$ cat src/rtl/ac3_quant_ctrl_if.sv
// Result readout handshake between the AC3 sequencer and its consumer.
// The master presents valid/sel; the slave answers with ready.
interface ac3_quant_ctrl_if #(
    parameter int NREG = 4
);
    localparam int SW = (NREG > 1) ? $clog2(NREG) : 1;

    logic          valid;
    logic [SW-1:0] sel;
    logic          ready;

    modport master (output valid, output sel, input ready);
    modport slave  (input valid, input sel, output ready);
endinterface

$ cat src/rtl/ac3_quant_ctrl.sv
// Sequencer for the AC3 accumulate/quantize registers.
// One pass: clear, gated writes, arithmetic shifts, indexed readout.
module ac3_quant_ctrl #(
    parameter int W    = 22,
    parameter int NREG = 4,
    parameter int SHW  = 5
) (
    input  logic           clk,
    input  logic           rst_n,
    input  logic           start,
    input  logic           abort,
    input  logic [SHW-1:0] shift_amt,
    input  logic           acc_valid,
    input  logic           acc_last,
    output logic           cl_en,
    output logic           w_en,
    output logic           s_en,
    output logic           busy,
    output logic           done,
    ac3_quant_ctrl_if.master out
);
    localparam int SW = (NREG > 1) ? $clog2(NREG) : 1;
    localparam logic [SHW-1:0] SH_MAX  = SHW'(W - 1);
    localparam logic [SW-1:0]  SEL_END = SW'(NREG - 1);

    typedef enum logic [2:0] {
        IDLE, CLEAR, ACCUM, SHIFT, OUTPUT
    } state_t;

    state_t         st, nxt;
    logic [SHW-1:0] sh_cnt;
    logic [SW-1:0]  sel_q;
    logic           done_q;
    logic           acc_ok;
    logic           out_end;

    assign acc_ok  = (st == OUTPUT) && out.ready;
    assign out_end = acc_ok && (sel_q == SEL_END);

    always_ff @(posedge clk or negedge rst_n) begin
        if (!rst_n) begin
            st     <= IDLE;
            sh_cnt <= '0;
            sel_q  <= '0;
            done_q <= 1'b0;
        end else begin
            st     <= nxt;
            done_q <= out_end && !abort;
            if (abort) begin
                sh_cnt <= '0;
                sel_q  <= '0;
            end else begin
                if (st == IDLE && start)
                    sh_cnt <= (shift_amt > SH_MAX) ? SH_MAX : shift_amt;
                else if (st == SHIFT)
                    sh_cnt <= sh_cnt - 1'b1;
                if (out_end)
                    sel_q <= '0;
                else if (acc_ok)
                    sel_q <= sel_q + 1'b1;
            end
        end
    end

    always_comb begin
        nxt = st;
        if (abort) begin
            nxt = IDLE;
        end else begin
            unique case (st)
                IDLE:   if (start) nxt = CLEAR;
                CLEAR:  nxt = ACCUM;
                ACCUM:
                    if (acc_valid && acc_last)
                        nxt = (sh_cnt != '0) ? SHIFT : OUTPUT;
                SHIFT:  if (sh_cnt <= SHW'(1)) nxt = OUTPUT;
                OUTPUT: if (out_end) nxt = IDLE;
                default: nxt = IDLE;
            endcase
        end
    end

    // w_en is the only Mealy output: it follows acc_valid inside ACCUM.
    always_comb begin
        cl_en     = 1'b0;
        w_en      = 1'b0;
        s_en      = 1'b0;
        out.valid = 1'b0;
        unique case (1'b1)
            (st == CLEAR):  cl_en     = 1'b1;
            (st == ACCUM):  w_en      = acc_valid;
            (st == SHIFT):  s_en      = 1'b1;
            (st == OUTPUT): out.valid = 1'b1;
            default: ;
        endcase
    end

    assign out.sel = sel_q;
    assign busy    = (st != IDLE);
    assign done    = done_q;
endmodule

$ cat src/flat_wrapper.sv
// flat-port wrapper written by rule: the top's interface ports become plain ports
module ac3_quant_ctrl_flat 
#(
    parameter int W    = 22,
    parameter int NREG = 4,
    parameter int SHW  = 5
)
  (clk, rst_n, start, abort, shift_amt, acc_valid, acc_last, cl_en, w_en, s_en, busy, done, out_valid, out_sel, out_ready);
  ac3_quant_ctrl_if #(.NREG(NREG)) out_i ();
  input  logic clk;
  input  logic rst_n;
  input  logic start;
  input  logic abort;
  input  logic [SHW-1:0] shift_amt;
  input  logic acc_valid;
  input  logic acc_last;
  output logic cl_en;
  output logic w_en;
  output logic s_en;
  output logic busy;
  output logic done;
  output wire logic [$bits(out_i.valid)-1:0] out_valid;
  output wire logic [$bits(out_i.sel)-1:0] out_sel;
  input wire logic [$bits(out_i.ready)-1:0] out_ready;
  assign out_valid = out_i.valid;
  assign out_sel = out_i.sel;
  assign out_i.ready = out_ready;
  ac3_quant_ctrl #(.W(W), .NREG(NREG), .SHW(SHW)) u_core (.clk(clk), .rst_n(rst_n), .start(start), .abort(abort), .shift_amt(shift_amt), .acc_valid(acc_valid), .acc_last(acc_last), .cl_en(cl_en), .w_en(w_en), .s_en(s_en), .busy(busy), .done(done), .out(out_i));
endmodule
$ cat config.mk
export PLATFORM = ihp-sg13g2
export DESIGN_NAME = ac3_quant_ctrl_flat
export DESIGN_NICKNAME = d
export VERILOG_FILES = /design/src/rtl/ac3_quant_ctrl_if.sv /design/src/rtl/ac3_quant_ctrl.sv /design/src/flat_wrapper.sv
export SDC_FILE = /design/constraint.sdc
export NUM_CORES = 1
export LEC_CHECK = 0
export BUFFER_PORTS_ARGS = -buffer_cell sg13g2_buf_2
export CAP_MARGIN = 10
export CORE_AREA = 18 18 81 84
export CTS_CLUSTER_DIAMETER = 40
export CTS_CLUSTER_SIZE = 4
export DETAILED_ROUTE_END_ITERATION = 7
export DIE_AREA = 0 0 99 102
export PLACE_DENSITY_LB_ADDON = 0.05
export SYNTH_ARGS = -nofsm -noshare
export SYNTH_HDL_FRONTEND = slang
export SYNTH_SLANG_ARGS = --single-unit
export TNS_END_PERCENT = 30
$ cat constraint.sdc
create_clock -name clk -period 1.75 [get_ports clk]
set_clock_uncertainty 0.05 [all_clocks]
set_input_delay 0.2625 -clock clk [delete_from_list [all_inputs] [get_ports clk]]
set_output_delay 0.2625 -clock clk [all_outputs]
set_load 0.02 [all_outputs]
==> results of run 1 <==
==> power by group through the flow <==
stage | logic [W] | registers, W | clock network [W]
CTS | 0.000279 | 0.000462 | 0.0000960
finish | 0.000275 | 0.000462 | 0.0000909
global route | 0.000311 | 0.000470 | 0.000105
detailed placement | 0.000279 | 0.000469 | 0
floorplan | 0.000210 | 0.000460 | 0
global placement | 0.000285 | 0.000470 | 0
==> per-layer routing <==
| layer | wire, µm | part of all wire, % | vias up | GRT usage, % |
|---|---|---|---|---|
| Metal2 | 1480 | 59 | 246 | 9.45 |
| Metal4 | 0 | 0 | 0 | 0 |
| Metal1 | - | - | 344 | - |
| Metal3 | 1020 | 41 | 0 | 5.87 |
| Metal5 | 0 | 0 | - | 0 |
==> cells in the final DEF, fill, tap and decap left out, drive strengths merged, types with 4 or more instances in the layout <==
cell type	Yosys	final
buf	3	27
dfrbpq	11	11
o21ai	10	10
inv	7	8
a21oi	6	6
nor3	6	6
nor2	5	5
nand3	4	4
nand2	4	4
nor4	4	4
==> worst max-delay path, cell delays in order, from the launching register on <==
cell and delay [ns]:
dfrbpq_1 0.26, nand3b_1 0.32, inv_1 0.08, buf_2 0.12
==> final cells by class <==
type,instances,area share (%)
flip-flops and latches,11,36.9
repair buffers,24,14.3
clock inverters,1,0.373
inverters,7,2.61
clock buffers,3,1.86
multi-input cells,61,44.0
==> final timing paths <==
check,start,to,depth (start not counted)
worst max-delay path,u_core.st[0]$_DFFE_PN0P_,s_en,3
worst min-delay path,abort,u_core.sh_cnt[3]$_DFFE_PN0P_,2
worst max register to register,u_core.st[0]$_DFFE_PN0P_,u_core.sh_cnt[4]$_DFFE_PN0P_,4
worst min register to register,u_core.out.sel[1]$_DFFE_PN0P_,u_core.done$_DFF_PN0_,2
max in group asynchronous,rst_n,u_core.st[1]$_DFFE_PN0P_,2
min in group asynchronous,rst_n,u_core.sh_cnt[1]$_DFFE_PN0P_,1
==> logic make-up after synthesis <==
family,after synthesis,share of synthesized area [%]
compound gates,18,13.5
xor+xnor,5,5.74
flops,11,42.6
simple gates,38,31.6
buf+inv,10,6.60
==> state kept, by name (all words and copies together) (netlist names) <==
register and count:
u_core.done 1, u_core.out.sel 2, u_core.sh_cnt 5, u_core.st 3
==> cells in the mapped netlist, types with 3 or more instances <==
| cell | number | area share, % |
|---|---|---|
| xor2_1 | 3 | 3.4 |
| and2_1 | 3 | 2.2 |
| nor2b_1 | 3 | 2.2 |
| a21oi_1 | 6 | 4.3 |
| dfrbpq_1 | 11 | 43 |
| nor2_1 | 5 | 2.9 |
| nand3_1 | 4 | 2.9 |
| inv_1 | 7 | 3.0 |
| nor3_1 | 5 | 3.6 |
| nand2_1 | 3 | 1.7 |
| o21ai_1 | 10 | 7.2 |
==> per-stage QoR <==
step           hold WS (ns)  cell area [µm²]  worst slack (ns)
6_report              0.182             1460             0.490
5_1_grt               0.190             1460             0.368
4_1_cts               0.177             1460             0.462
3_5_place_dp          0.255             1430             0.581
3_3_place_gp          0.256             1430             0.621
2_1_floorplan         0.246             1260             0.812
==> results.tsv, run 1 <==
stage	metric	value	unit
power	sequential power share	55.8	%
synth	Mapped Area	0.00126	mm²
power	Pwr Density	567	mW/mm²
synth	sequential fraction of the synthesis area	42.6	%
power	IR drop worst, VDD	4.23	mV
floorplanning	initial core utilization	31.5	%
power	sw frac	31.1	%
clock_network	CTS root buffer	buf_2	
floorplanning	Die ar.	0.0101	mm²
final_layout	final cell count without fillers	107	
floorplanning	core area	0.00401	mm²
clock_network	post-cts resize count	0	
sta	final hold vios	0	
sta	endpoints failing setup	0	
power	Lkg Pwr	162	nW
placement	# placed instances	103	
final_layout	antenna diode count	0	
placement	post-DP HPWL	2020	µm
floorplanning	chip width	99	µm
global_routing	largest net degree at the start of global routing	9	
global_routing	first-pass GRT wire length	4100	µm
detailed_routing	vias after detailed routing	590	
clock_network	Worst-path clk slew	0.07	ns
power	Gate power share	33.2	%
final_layout	Layout fillers	280	
synth	Net Count, Synth	94	
floorplanning	Die Y	102	µm
detailed_routing	DR vias/cell	5.51	
sta	Slew headroom	87.0	%
critical_path	CP startpoint kind	flip-flop	
floorplanning	num tapcells	0	
critical_path	Worst setup EP type	output port	
power	internal power	0.000571	W
sta	Slew Limit Fails	0	
sta	max-fanout violation count	0	
synth	Synth cell types	26	
synth	Syn Inst Count	82	
worst_hold_path	hold crit path type	in2reg	
sta	crit path time final	1.26	ns
detailed_routing	final WL	2500	µm
final_layout	footprint of the multi-input gates	642	µm²
clock_network	H-tree depth	1	
critical_path	Max Fanout on Critical Path	8	
sta	Least-Margin Pin Slew	0.326	ns
critical_path	Register-to-Register Setup Slack	0.58	ns
critical_path	arrival time worst endpoint	0.95	ns
clock_network	Clock Sinks	11	
power	Tot Pwr	0.000828	W
sta	period utilisation layout	72.0	%
clock_network	Clk Latency, worst-skew pair	0.17	ns
placement	number of port buffers	19	
clock_network	# hold bufs at CTS	0	
sta	FMAX	794	MHz
final_layout	Layout Nets	120	
clock_network	maximum clock insertion buffer count	2	
floorplanning	I/O pins	20	
sta	RSZ-0062 raised after global routing	no	
run_status	status	completed	
final_layout	Synth-to-Final Area Change	15.5	%
synth	flops & latches, synth	11	
clock_network	TritonCTS clock tree	done	
clock_network	CTS Buf Count	3	
detailed_routing	Residual DRC	0	
detailed_routing	Routed WL per cell	23.3	µm
clock_network	Setup Fix Bufs, Post-CTS	0	
global_routing	vias in the first global route	662	
critical_path	Crit path required time	1.44	ns
critical_path	critical path class	reg2out	
placement	GP Congestion	0.493	
flow_run	Max Cap Viol	0	
detailed_routing	TritonRoute pass-1 iters	4	
global_routing	total grt overflow	0	
floorplanning	Cell Rows	17	
detailed_routing	Iter 0 DRT Violations	24	
power	net load switching power	0.000257	W
final_layout	fin util	36.4	%
synth	synth warn	1	
sta	Setup TNS	0	ns
final_layout	share of layout cells above drive strength 1	26.2	%
power	clock power share	11.0	%
synth	dominant synthesized flop cell	dfrbpq_1	
detailed_routing	antenna viol nets, final	0	
global_routing	initial antenna violation count	0	
synth	Avg Inst Size Synth	15.4	µm²
final_layout	flip-flop and latch area	539	µm²
global_routing	GRT Resource Usage Total	3.74	%
Power figures use the tool's default switching activity.
==> run 2, diff against run 1 <==
==> constraint.sdc (replaced) <==
create_clock -name clk -period 1.1 [get_ports clk]
set_clock_uncertainty 0.05 [all_clocks]
set_input_delay 0.165 -clock clk [delete_from_list [all_inputs] [get_ports clk]]
set_output_delay 0.165 -clock clk [all_outputs]
set_load 0.02 [all_outputs]
==> results.tsv, run 2 (same netlist as run 1, synthesis figures left out) <==
stage	metric	value	unit	change
critical_path	Crit path required time	0.88	ns	was 1.44 ns
flow_run	Max Cap Viol	0		unchanged
floorplanning	Cell Rows	17		unchanged
clock_network	maximum clock insertion buffer count	2		unchanged
placement	# placed instances	104		was 103
clock_network	# hold bufs at CTS	0		unchanged
floorplanning	core area	0.00401	mm²	unchanged
worst_hold_path	hold depth	2		unchanged
final_layout	Synth-to-Final Area Change	18.5	%	was 15.5%
run_status	status	completed		unchanged
floorplanning	Die Y	102	µm	unchanged
final_layout	Largest register FFs	5		unchanged
sta	Worst Hold Slack	0.0948	ns	was 0.182 ns
detailed_routing	Routed WL per cell	23.3	µm	about the same
final_layout	Biggest register	u_core.sh_cnt		unchanged
power	Pwr Density	895	mW/mm²	was 567 mW/mm²
final_layout	antenna diode count	0		unchanged
power	clock power share	11.0	%	about the same
clock_network	H-tree depth	1		unchanged
power	Lkg Pwr	161	nW	was 162 nW
sta	Slew Limit Fails	0		unchanged
power	sequential power share	55.2	%	was 55.8%
critical_path	arrival time worst endpoint	0.79	ns	was 0.95 ns
floorplanning	chip width	99	µm	unchanged
final_layout	share of layout cells above drive strength 1	31.5	%	was 26.2%
placement	number of port buffers	19		unchanged
final_layout	Layout Nets	121		was 120
clock_network	CTS root buffer	buf_2		unchanged
detailed_routing	vias after detailed routing	609		was 590
floorplanning	Die ar.	0.0101	mm²	unchanged
critical_path	Worst setup EP type	output port		unchanged
clock_network	Clock Sinks	11		unchanged
detailed_routing	antenna viol nets, final	0		unchanged
placement	post-DP HPWL	2050	µm	was 2020 µm
final_layout	flip-flop and latch area	543	µm²	was 539 µm²
sta	RSZ-0062 raised after global routing	no		unchanged
sta	Setup TNS	0	ns	unchanged
floorplanning	num tapcells	0		unchanged
floorplanning	I/O pins	20		unchanged
clock_network	TritonCTS clock tree	done		unchanged
sta	endpoints failing setup	0		unchanged
sta	max-fanout violation count	0		unchanged
detailed_routing	Iter 0 DRT Violations	54		was 24
detailed_routing	DR vias/cell	5.64		was 5.51
floorplanning	initial core utilization	31.5	%	unchanged
final_layout	final cell count without fillers	108		was 107
global_routing	largest net degree at the start of global routing	9		unchanged
global_routing	vias in the first global route	599		was 662
detailed_routing	TritonRoute pass-1 iters	4		unchanged
global_routing	GRT Resource Usage Total	3.69	%	was 3.74%
final_layout	footprint of the multi-input gates	653	µm²	was 642 µm²
critical_path	Reg2Reg Depth	4		unchanged
clock_network	Clk Latency, worst-skew pair	0.17	ns	about the same
sta	crit path time final	1.00	ns	
final_layout	fin util	37.4	%	was 36.4%
final_layout	Layout fillers	273		was 280
global_routing	initial antenna violation count	0		unchanged
power	IR drop worst, VDD	6.25	mV	was 4.23 mV
clock_network	Worst-path clk slew	0.07	ns	about the same
final_layout	most common cell after layout, fill and taps aside	buf_2		unchanged
critical_path	critical path class	reg2out		unchanged
power	sw frac	30.9	%	was 31.1%
sta	Slew headroom	90.8	%	was 87.0%
global_routing	first-pass GRT wire length	3970	µm	was 4100 µm
final_layout	most frequent cells in the layout	buf_2, o21ai_1, dfrbpq_1		was buf_2, dfrbpq_1, o21ai_1
placement	GP Congestion	0.492		was 0.493
power	internal power	0.000928	W	was 0.000571 W
clock_network	Setup Fix Bufs, Post-CTS	0		unchanged
sta	period utilisation layout	91.0	%	
sta	Least-Margin Pin Slew	0.231	ns	was 0.326 ns
power	net load switching power	0.000414	W	was 0.000257 W
detailed_routing	final WL	2520	µm	was 2500 µm
sta	FMAX	999	MHz	
power	Gate power share	33.8	%	was 33.2%
critical_path	Max Fanout on Critical Path	6		was 8
global_routing	total grt overflow	0		unchanged
detailed_routing	Residual DRC	0		unchanged
sta	final hold vios	0		unchanged
critical_path	CP startpoint kind	flip-flop		unchanged
power	Tot Pwr	0.00134	W	was 0.000828 W
clock_network	CTS Buf Count	3		unchanged
worst_hold_path	hold crit path type	in2reg		unchanged
run 2: changes by cell type in the layout (fill, tap and decap cells not counted), sizes merged:
cell	previous run	this run
buf	27	28
run 2: power groups by stage:
stage / clock [W] / sequential, W / combinational (W)
after global routing: 0.000171 / 0.000751 / 0.000503
after global placement: 0 / 0.000743 / 0.000456
final: 0.000148 / 0.000740 / 0.000454
after CTS: 0.000155 / 0.000737 / 0.000454
after floorplan: 0 / 0.000732 / 0.000334
after detailed placement: 0 / 0.000746 / 0.000447
run 2: repair_timing:
| action | CTS | global route |
|---|---|---|
| gates resized for setup | 2 | 3 |
| endpoints found under the setup margin | 1 | 3 |
| pin swaps | 0 | 1 |
| cloned | 0 | 0 |
run 2: final cells by class:
| class | count | area share, % |
|---|---|---|
| multi-input cells | 61 | 43.6 |
| flip-flops and latches | 11 | 36.2 |
| repair buffers | 25 | 15.5 |
| inverters | 7 | 2.54 |
| clock buffers | 3 | 1.82 |
| clock inverters | 1 | 0.363 |
run 2: final timing paths:
path,startpoint,to,slack [ns]
hold reg to reg,u_core.out.sel[1]$_DFFE_PN0P_,u_core.done$_DFF_PN0_,0.28
max in group asynchronous,rst_n,u_core.out.sel[1]$_DFFE_PN0P_,0.66
setup reg to reg,u_core.sh_cnt[2]$_DFFE_PN0P_,u_core.st[2]$_DFFE_PN0P_,0.12
setup / recovery,u_core.st[0]$_DFFE_PN0P_,out_valid,0.1
hold / removal,abort,u_core.st[1]$_DFFE_PN0P_,0.09
min in group asynchronous,rst_n,u_core.sh_cnt[1]$_DFFE_PN0P_,0.14
run 2: layer usage:
layer / GRT usage (%) / share of wire [%] / wire length, µm
Metal5: 0 / 0 / 0
Metal4: 0 / 0.52 / 13
Metal3: 5.05 / 38 / 964
Metal2: 10.2 / 61 / 1540
run 2: critical path: stages (launching register included):
cell	delay, ns
dfrbpq_2	0.23
nor2_1	0.15
and2_1	0.14
buf_2	0.10
run 2: metrics by stage:
stage / cell area [µm²] / setup WS, ns
floorplan: 1260 / 0.170
global placement: 1440 / 0.112
detailed placement: 1440 / 0.117
CTS: 1480 / 0.0263
global route: 1500 / 0.0130
finish: 1500 / 0.0992
==> run 3, diff against run 2 <==
--- a/config.mk
+++ b/config.mk
@@ -5,6 +5,7 @@
 export SDC_FILE = /design/constraint.sdc
 export NUM_CORES = 1
 export LEC_CHECK = 0
+export ABC_AREA = 1
 export BUFFER_PORTS_ARGS = -buffer_cell sg13g2_buf_2
 export CAP_MARGIN = 10
 export CORE_AREA = 18 18 81 84
@@ -13,6 +14,7 @@
 export DETAILED_ROUTE_END_ITERATION = 7
 export DIE_AREA = 0 0 99 102
 export PLACE_DENSITY_LB_ADDON = 0.05
+export REMOVE_ABC_BUFFERS = 1
 export SYNTH_ARGS = -nofsm -noshare
 export SYNTH_HDL_FRONTEND = slang
 export SYNTH_SLANG_ARGS = --single-unit
==> results.tsv, run 3 <==
stage	metric	value	unit	change
critical_path	Worst setup EP type	flip-flop		was output port
sta	Worst Hold Slack	0.132	ns	was 0.0948 ns
clock_network	CTS root buffer	buf_2		unchanged
placement	number of port buffers	19		unchanged
detailed_routing	DR WL Metal3	1100	µm	was 964 µm
clock_network	Worst-path clk slew	0.07	ns	about the same
clock_network	TritonCTS clock tree	done		unchanged
placement	post-DP HPWL	2240	µm	was 2050 µm
flow_run	Max Cap Viol	0		unchanged
critical_path	Max Fanout on Critical Path	5		was 6
final_layout	fin area	0.00164	mm²	was 0.00150 mm²
global_routing	GRT Resource Usage Total	4.11	%	was 3.69%
synth	Avg Inst Size Synth	12.6	µm²	was 15.4 µm²
floorplanning	chip width	99	µm	unchanged
power	net load switching power	0.000567	W	was 0.000414 W
final_layout	Layout fillers	282		was 273
final_layout	most common cell after layout, fill and taps aside	nand2_1		was buf_2
final_layout	Biggest register	u_core.sh_cnt		unchanged
final_layout	Largest register FFs	5		unchanged
synth	Synth cell types	21		was 26
floorplanning	initial core utilization	33.6	%	was 31.5%
placement	GP Congestion	0.497		was 0.492
floorplanning	Cell Rows	17		unchanged
sta	Least-Margin Pin Slew	0.192	ns	was 0.231 ns
detailed_routing	Routed WL per cell	19.7	µm	was 23.3 µm
sta	endpoints failing setup	0		unchanged
placement	# placed instances	132		was 104
detailed_routing	TritonRoute pass-1 iters	4		unchanged
synth	synth warn	1		unchanged
detailed_routing	Residual DRC	0		unchanged
sta	period utilisation layout	93.3	%	was 91.0%
final_layout	fin util	40.8	%	was 37.4%
final_layout	share of layout cells above drive strength 1	28.6	%	was 31.5%
final_layout	final cell count without fillers	140		was 108
floorplanning	I/O pins	20		unchanged
final_layout	most frequent cells in the layout	nand2_1, buf_2, nand3_1		was buf_2, o21ai_1, dfrbpq_1
sta	Slew headroom	92.3	%	was 90.8%
critical_path	CP Buf/Inv Count	3		was 1
critical_path	Crit path required time	1.11	ns	was 0.88 ns
critical_path	slowest stage cell, crit path	dfrbpq_2		unchanged
clock_network	Clk Latency, worst-skew pair	0.17	ns	about the same
final_layout	Synth-to-Final Area Change	21.6	%	was 18.5%
clock_network	maximum clock insertion buffer count	2		unchanged
detailed_routing	Metal2 WL	1650	µm	was 1540 µm
synth	most common cell in the synthesized netlist	nand2_1		was dfrbpq_1
clock_network	CTS Buf Count	3		unchanged
critical_path	CP cell instances	nor2_2 > nand3_1 > buf_4 > buf_1 > inv_2 > nor3_2 > nand2_1 > nand2_1		was nor2_1 > and2_1 > buf_2
power	Pwr Density	988	mW/mm²	was 895 mW/mm²
synth	top cell type's share of synthesized area	40.0	%	was 42.6%
power	sw frac	35.1	%	was 30.9%
global_routing	total grt overflow	0		unchanged
global_routing	initial antenna violation count	0		unchanged
detailed_routing	final WL	2750	µm	was 2520 µm
sta	FMAX	974	MHz	was 999 MHz
synth	sequential fraction of the synthesis area	40.0	%	was 42.6%
power	clock power share	9.3	%	was 11.0%
critical_path	critical path class	reg2reg		was reg2out
sta	crit path time final	1.03	ns	was 1.00 ns
sta	final hold vios	0		unchanged
detailed_routing	antenna viol nets, final	0		unchanged
synth	Mapped Area	0.00135	mm²	was 0.00126 mm²
detailed_routing	vias after detailed routing	733		was 609
floorplanning	Die ar.	0.0101	mm²	unchanged
sta	max-fanout violation count	0		unchanged
floorplanning	core area	0.00401	mm²	unchanged
power	Lkg Pwr	150	nW	was 161 nW
synth	area leader, netlist	dfrbpq_1		unchanged
worst_hold_path	hold crit path type	in2reg		unchanged
detailed_routing	DR vias/cell	5.24		was 5.64
synth	synth top area cells	dfrbpq_1, nand2_1, nand3_1		was dfrbpq_1, o21ai_1, a21oi_1
placement	dpl cell area	0.00156	mm²	was 0.00144 mm²
clock_network	H-tree depth	1		unchanged
synth	dominant synthesized flop cell	dfrbpq_1		unchanged
floorplanning	Die Y	102	µm	unchanged
global_routing	first-pass GRT wire length	4590	µm	was 3970 µm
sta	RSZ-0062 raised after global routing	yes		was no
sta	Setup TNS	0	ns	unchanged
power	Gate power share	42.5	%	was 33.8%
detailed_routing	Metal4 Wirelength	7	µm	was 13 µm
synth	Syn Inst Count	107		was 82
critical_path	family with the most delay on the worst path	simple AND/OR/NAND/NOR gates		unchanged
critical_path	CP max stage delay	0.23	ns	about the same
floorplanning	num tapcells	0		unchanged
clock_network	Clock Sinks	11		unchanged
run_status	status	completed		unchanged
detailed_routing	Iter 0 DRT Violations	40		was 54
critical_path	arrival time worst endpoint	1.04	ns	was 0.79 ns
sta	Slew Limit Fails	0		unchanged
critical_path	CP dominant cell by count	nand2_1		
power	sequential power share	48.3	%	was 55.2%
power	internal power	0.00105	W	was 0.000928 W
critical_path	CP startpoint kind	flip-flop		unchanged
final_layout	Layout Nets	153		was 121
synth	most frequent cells after synthesis	nand2_1, nand3_1, dfrbpq_1		was dfrbpq_1, o21ai_1, inv_1
clock_network	# hold bufs at CTS	0		unchanged
final_layout	antenna diode count	0		unchanged
power	IR drop worst, VDD	14.0	mV	was 6.25 mV
global_routing	vias in the first global route	772		was 599
global_routing	largest net degree at the start of global routing	9		unchanged
synth	flops & latches, synth	11		unchanged
==> run 3: layout make-up <==
class                           instances  area [µm²]  area share (%)
Sequential cell                        11         544            33.3
Multi-Input combinational cell         85         735            44.9
Clock buffer                            3        27.2            1.66
Clock inverter                          1        5.44           0.333
Timing Repair Buffer                   30         263            16.1
Inverter                               10        61.7            3.77
==> run 3: logic make-up (layout without fill, tap and decap cells) <==
| group | count (synthesis) | after routing | synth area share, % |
|---|---|---|---|
| xor gates and xnor gates | 1 | 1 | 1.08 |
| AOI/OAI and AO/OA | 5 | 5 | 3.77 |
| buffers and inverters | 11 | 44 | 5.66 |
| and+or+nand+nor | 79 | 79 | 49.5 |
| DFF | 11 | 11 | 40.0 |
==> run 3: final timing paths <==
path                       slack (ns)                    startpoint  cells past startpoint                             to
setup / recovery                 0.07      u_core.st[0]$_DFFE_PN0P_                      8   u_core.sh_cnt[4]$_DFFE_PN0P_
hold / removal                   0.13                         abort                      2  u_core.out.sel[1]$_DFFE_PN0P_
setup reg to reg                 0.07      u_core.st[0]$_DFFE_PN0P_                      8   u_core.sh_cnt[4]$_DFFE_PN0P_
hold reg to reg                  0.27  u_core.sh_cnt[4]$_DFFE_PN0P_                      2   u_core.sh_cnt[4]$_DFFE_PN0P_
max in group asynchronous        0.66                         rst_n                      2          u_core.done$_DFF_PN0_
min in group asynchronous        0.14                         rst_n                      1       u_core.st[1]$_DFFE_PN0P_
==> run 3: repair_timing <==
action	CTS	global route
endpoints found under the hold margin	0	0
setup buffers	0	4
endpoints found under the setup margin	0	9
gates resized for setup	0	5
==> run 3: routing by layer <==
metal / track usage (%) / up-vias / share of wire [%]
Metal1: - / 411 / -
Metal2: 10.5 / 318 / 60
Metal3: 6.32 / 4 / 40
Metal4: 0 / 0 / 0.25
Metal5: 0 / - / 0
==> run 3: per-stage QoR <==
stage	setup slack, ns	power (W)
after floorplan	0.113	0.00124
after global placement	0.0950	0.00145
after detailed placement	0.0545	0.00144
after CTS	0.0233	0.00159
after global routing	-0.0188	0.00176
final	0.0736	0.00162
==> run 3: power groups by stage <==
stage / logic, W / clock network, W / registers [W]
after global routing: 0.000791 / 0.000178 / 0.000793
after detailed placement: 0.000660 / 0 / 0.000784
after CTS: 0.000664 / 0.000156 / 0.000773
after global placement: 0.000664 / 0 / 0.000787
after floorplan: 0.000464 / 0 / 0.000774
final: 0.000687 / 0.000150 / 0.000781
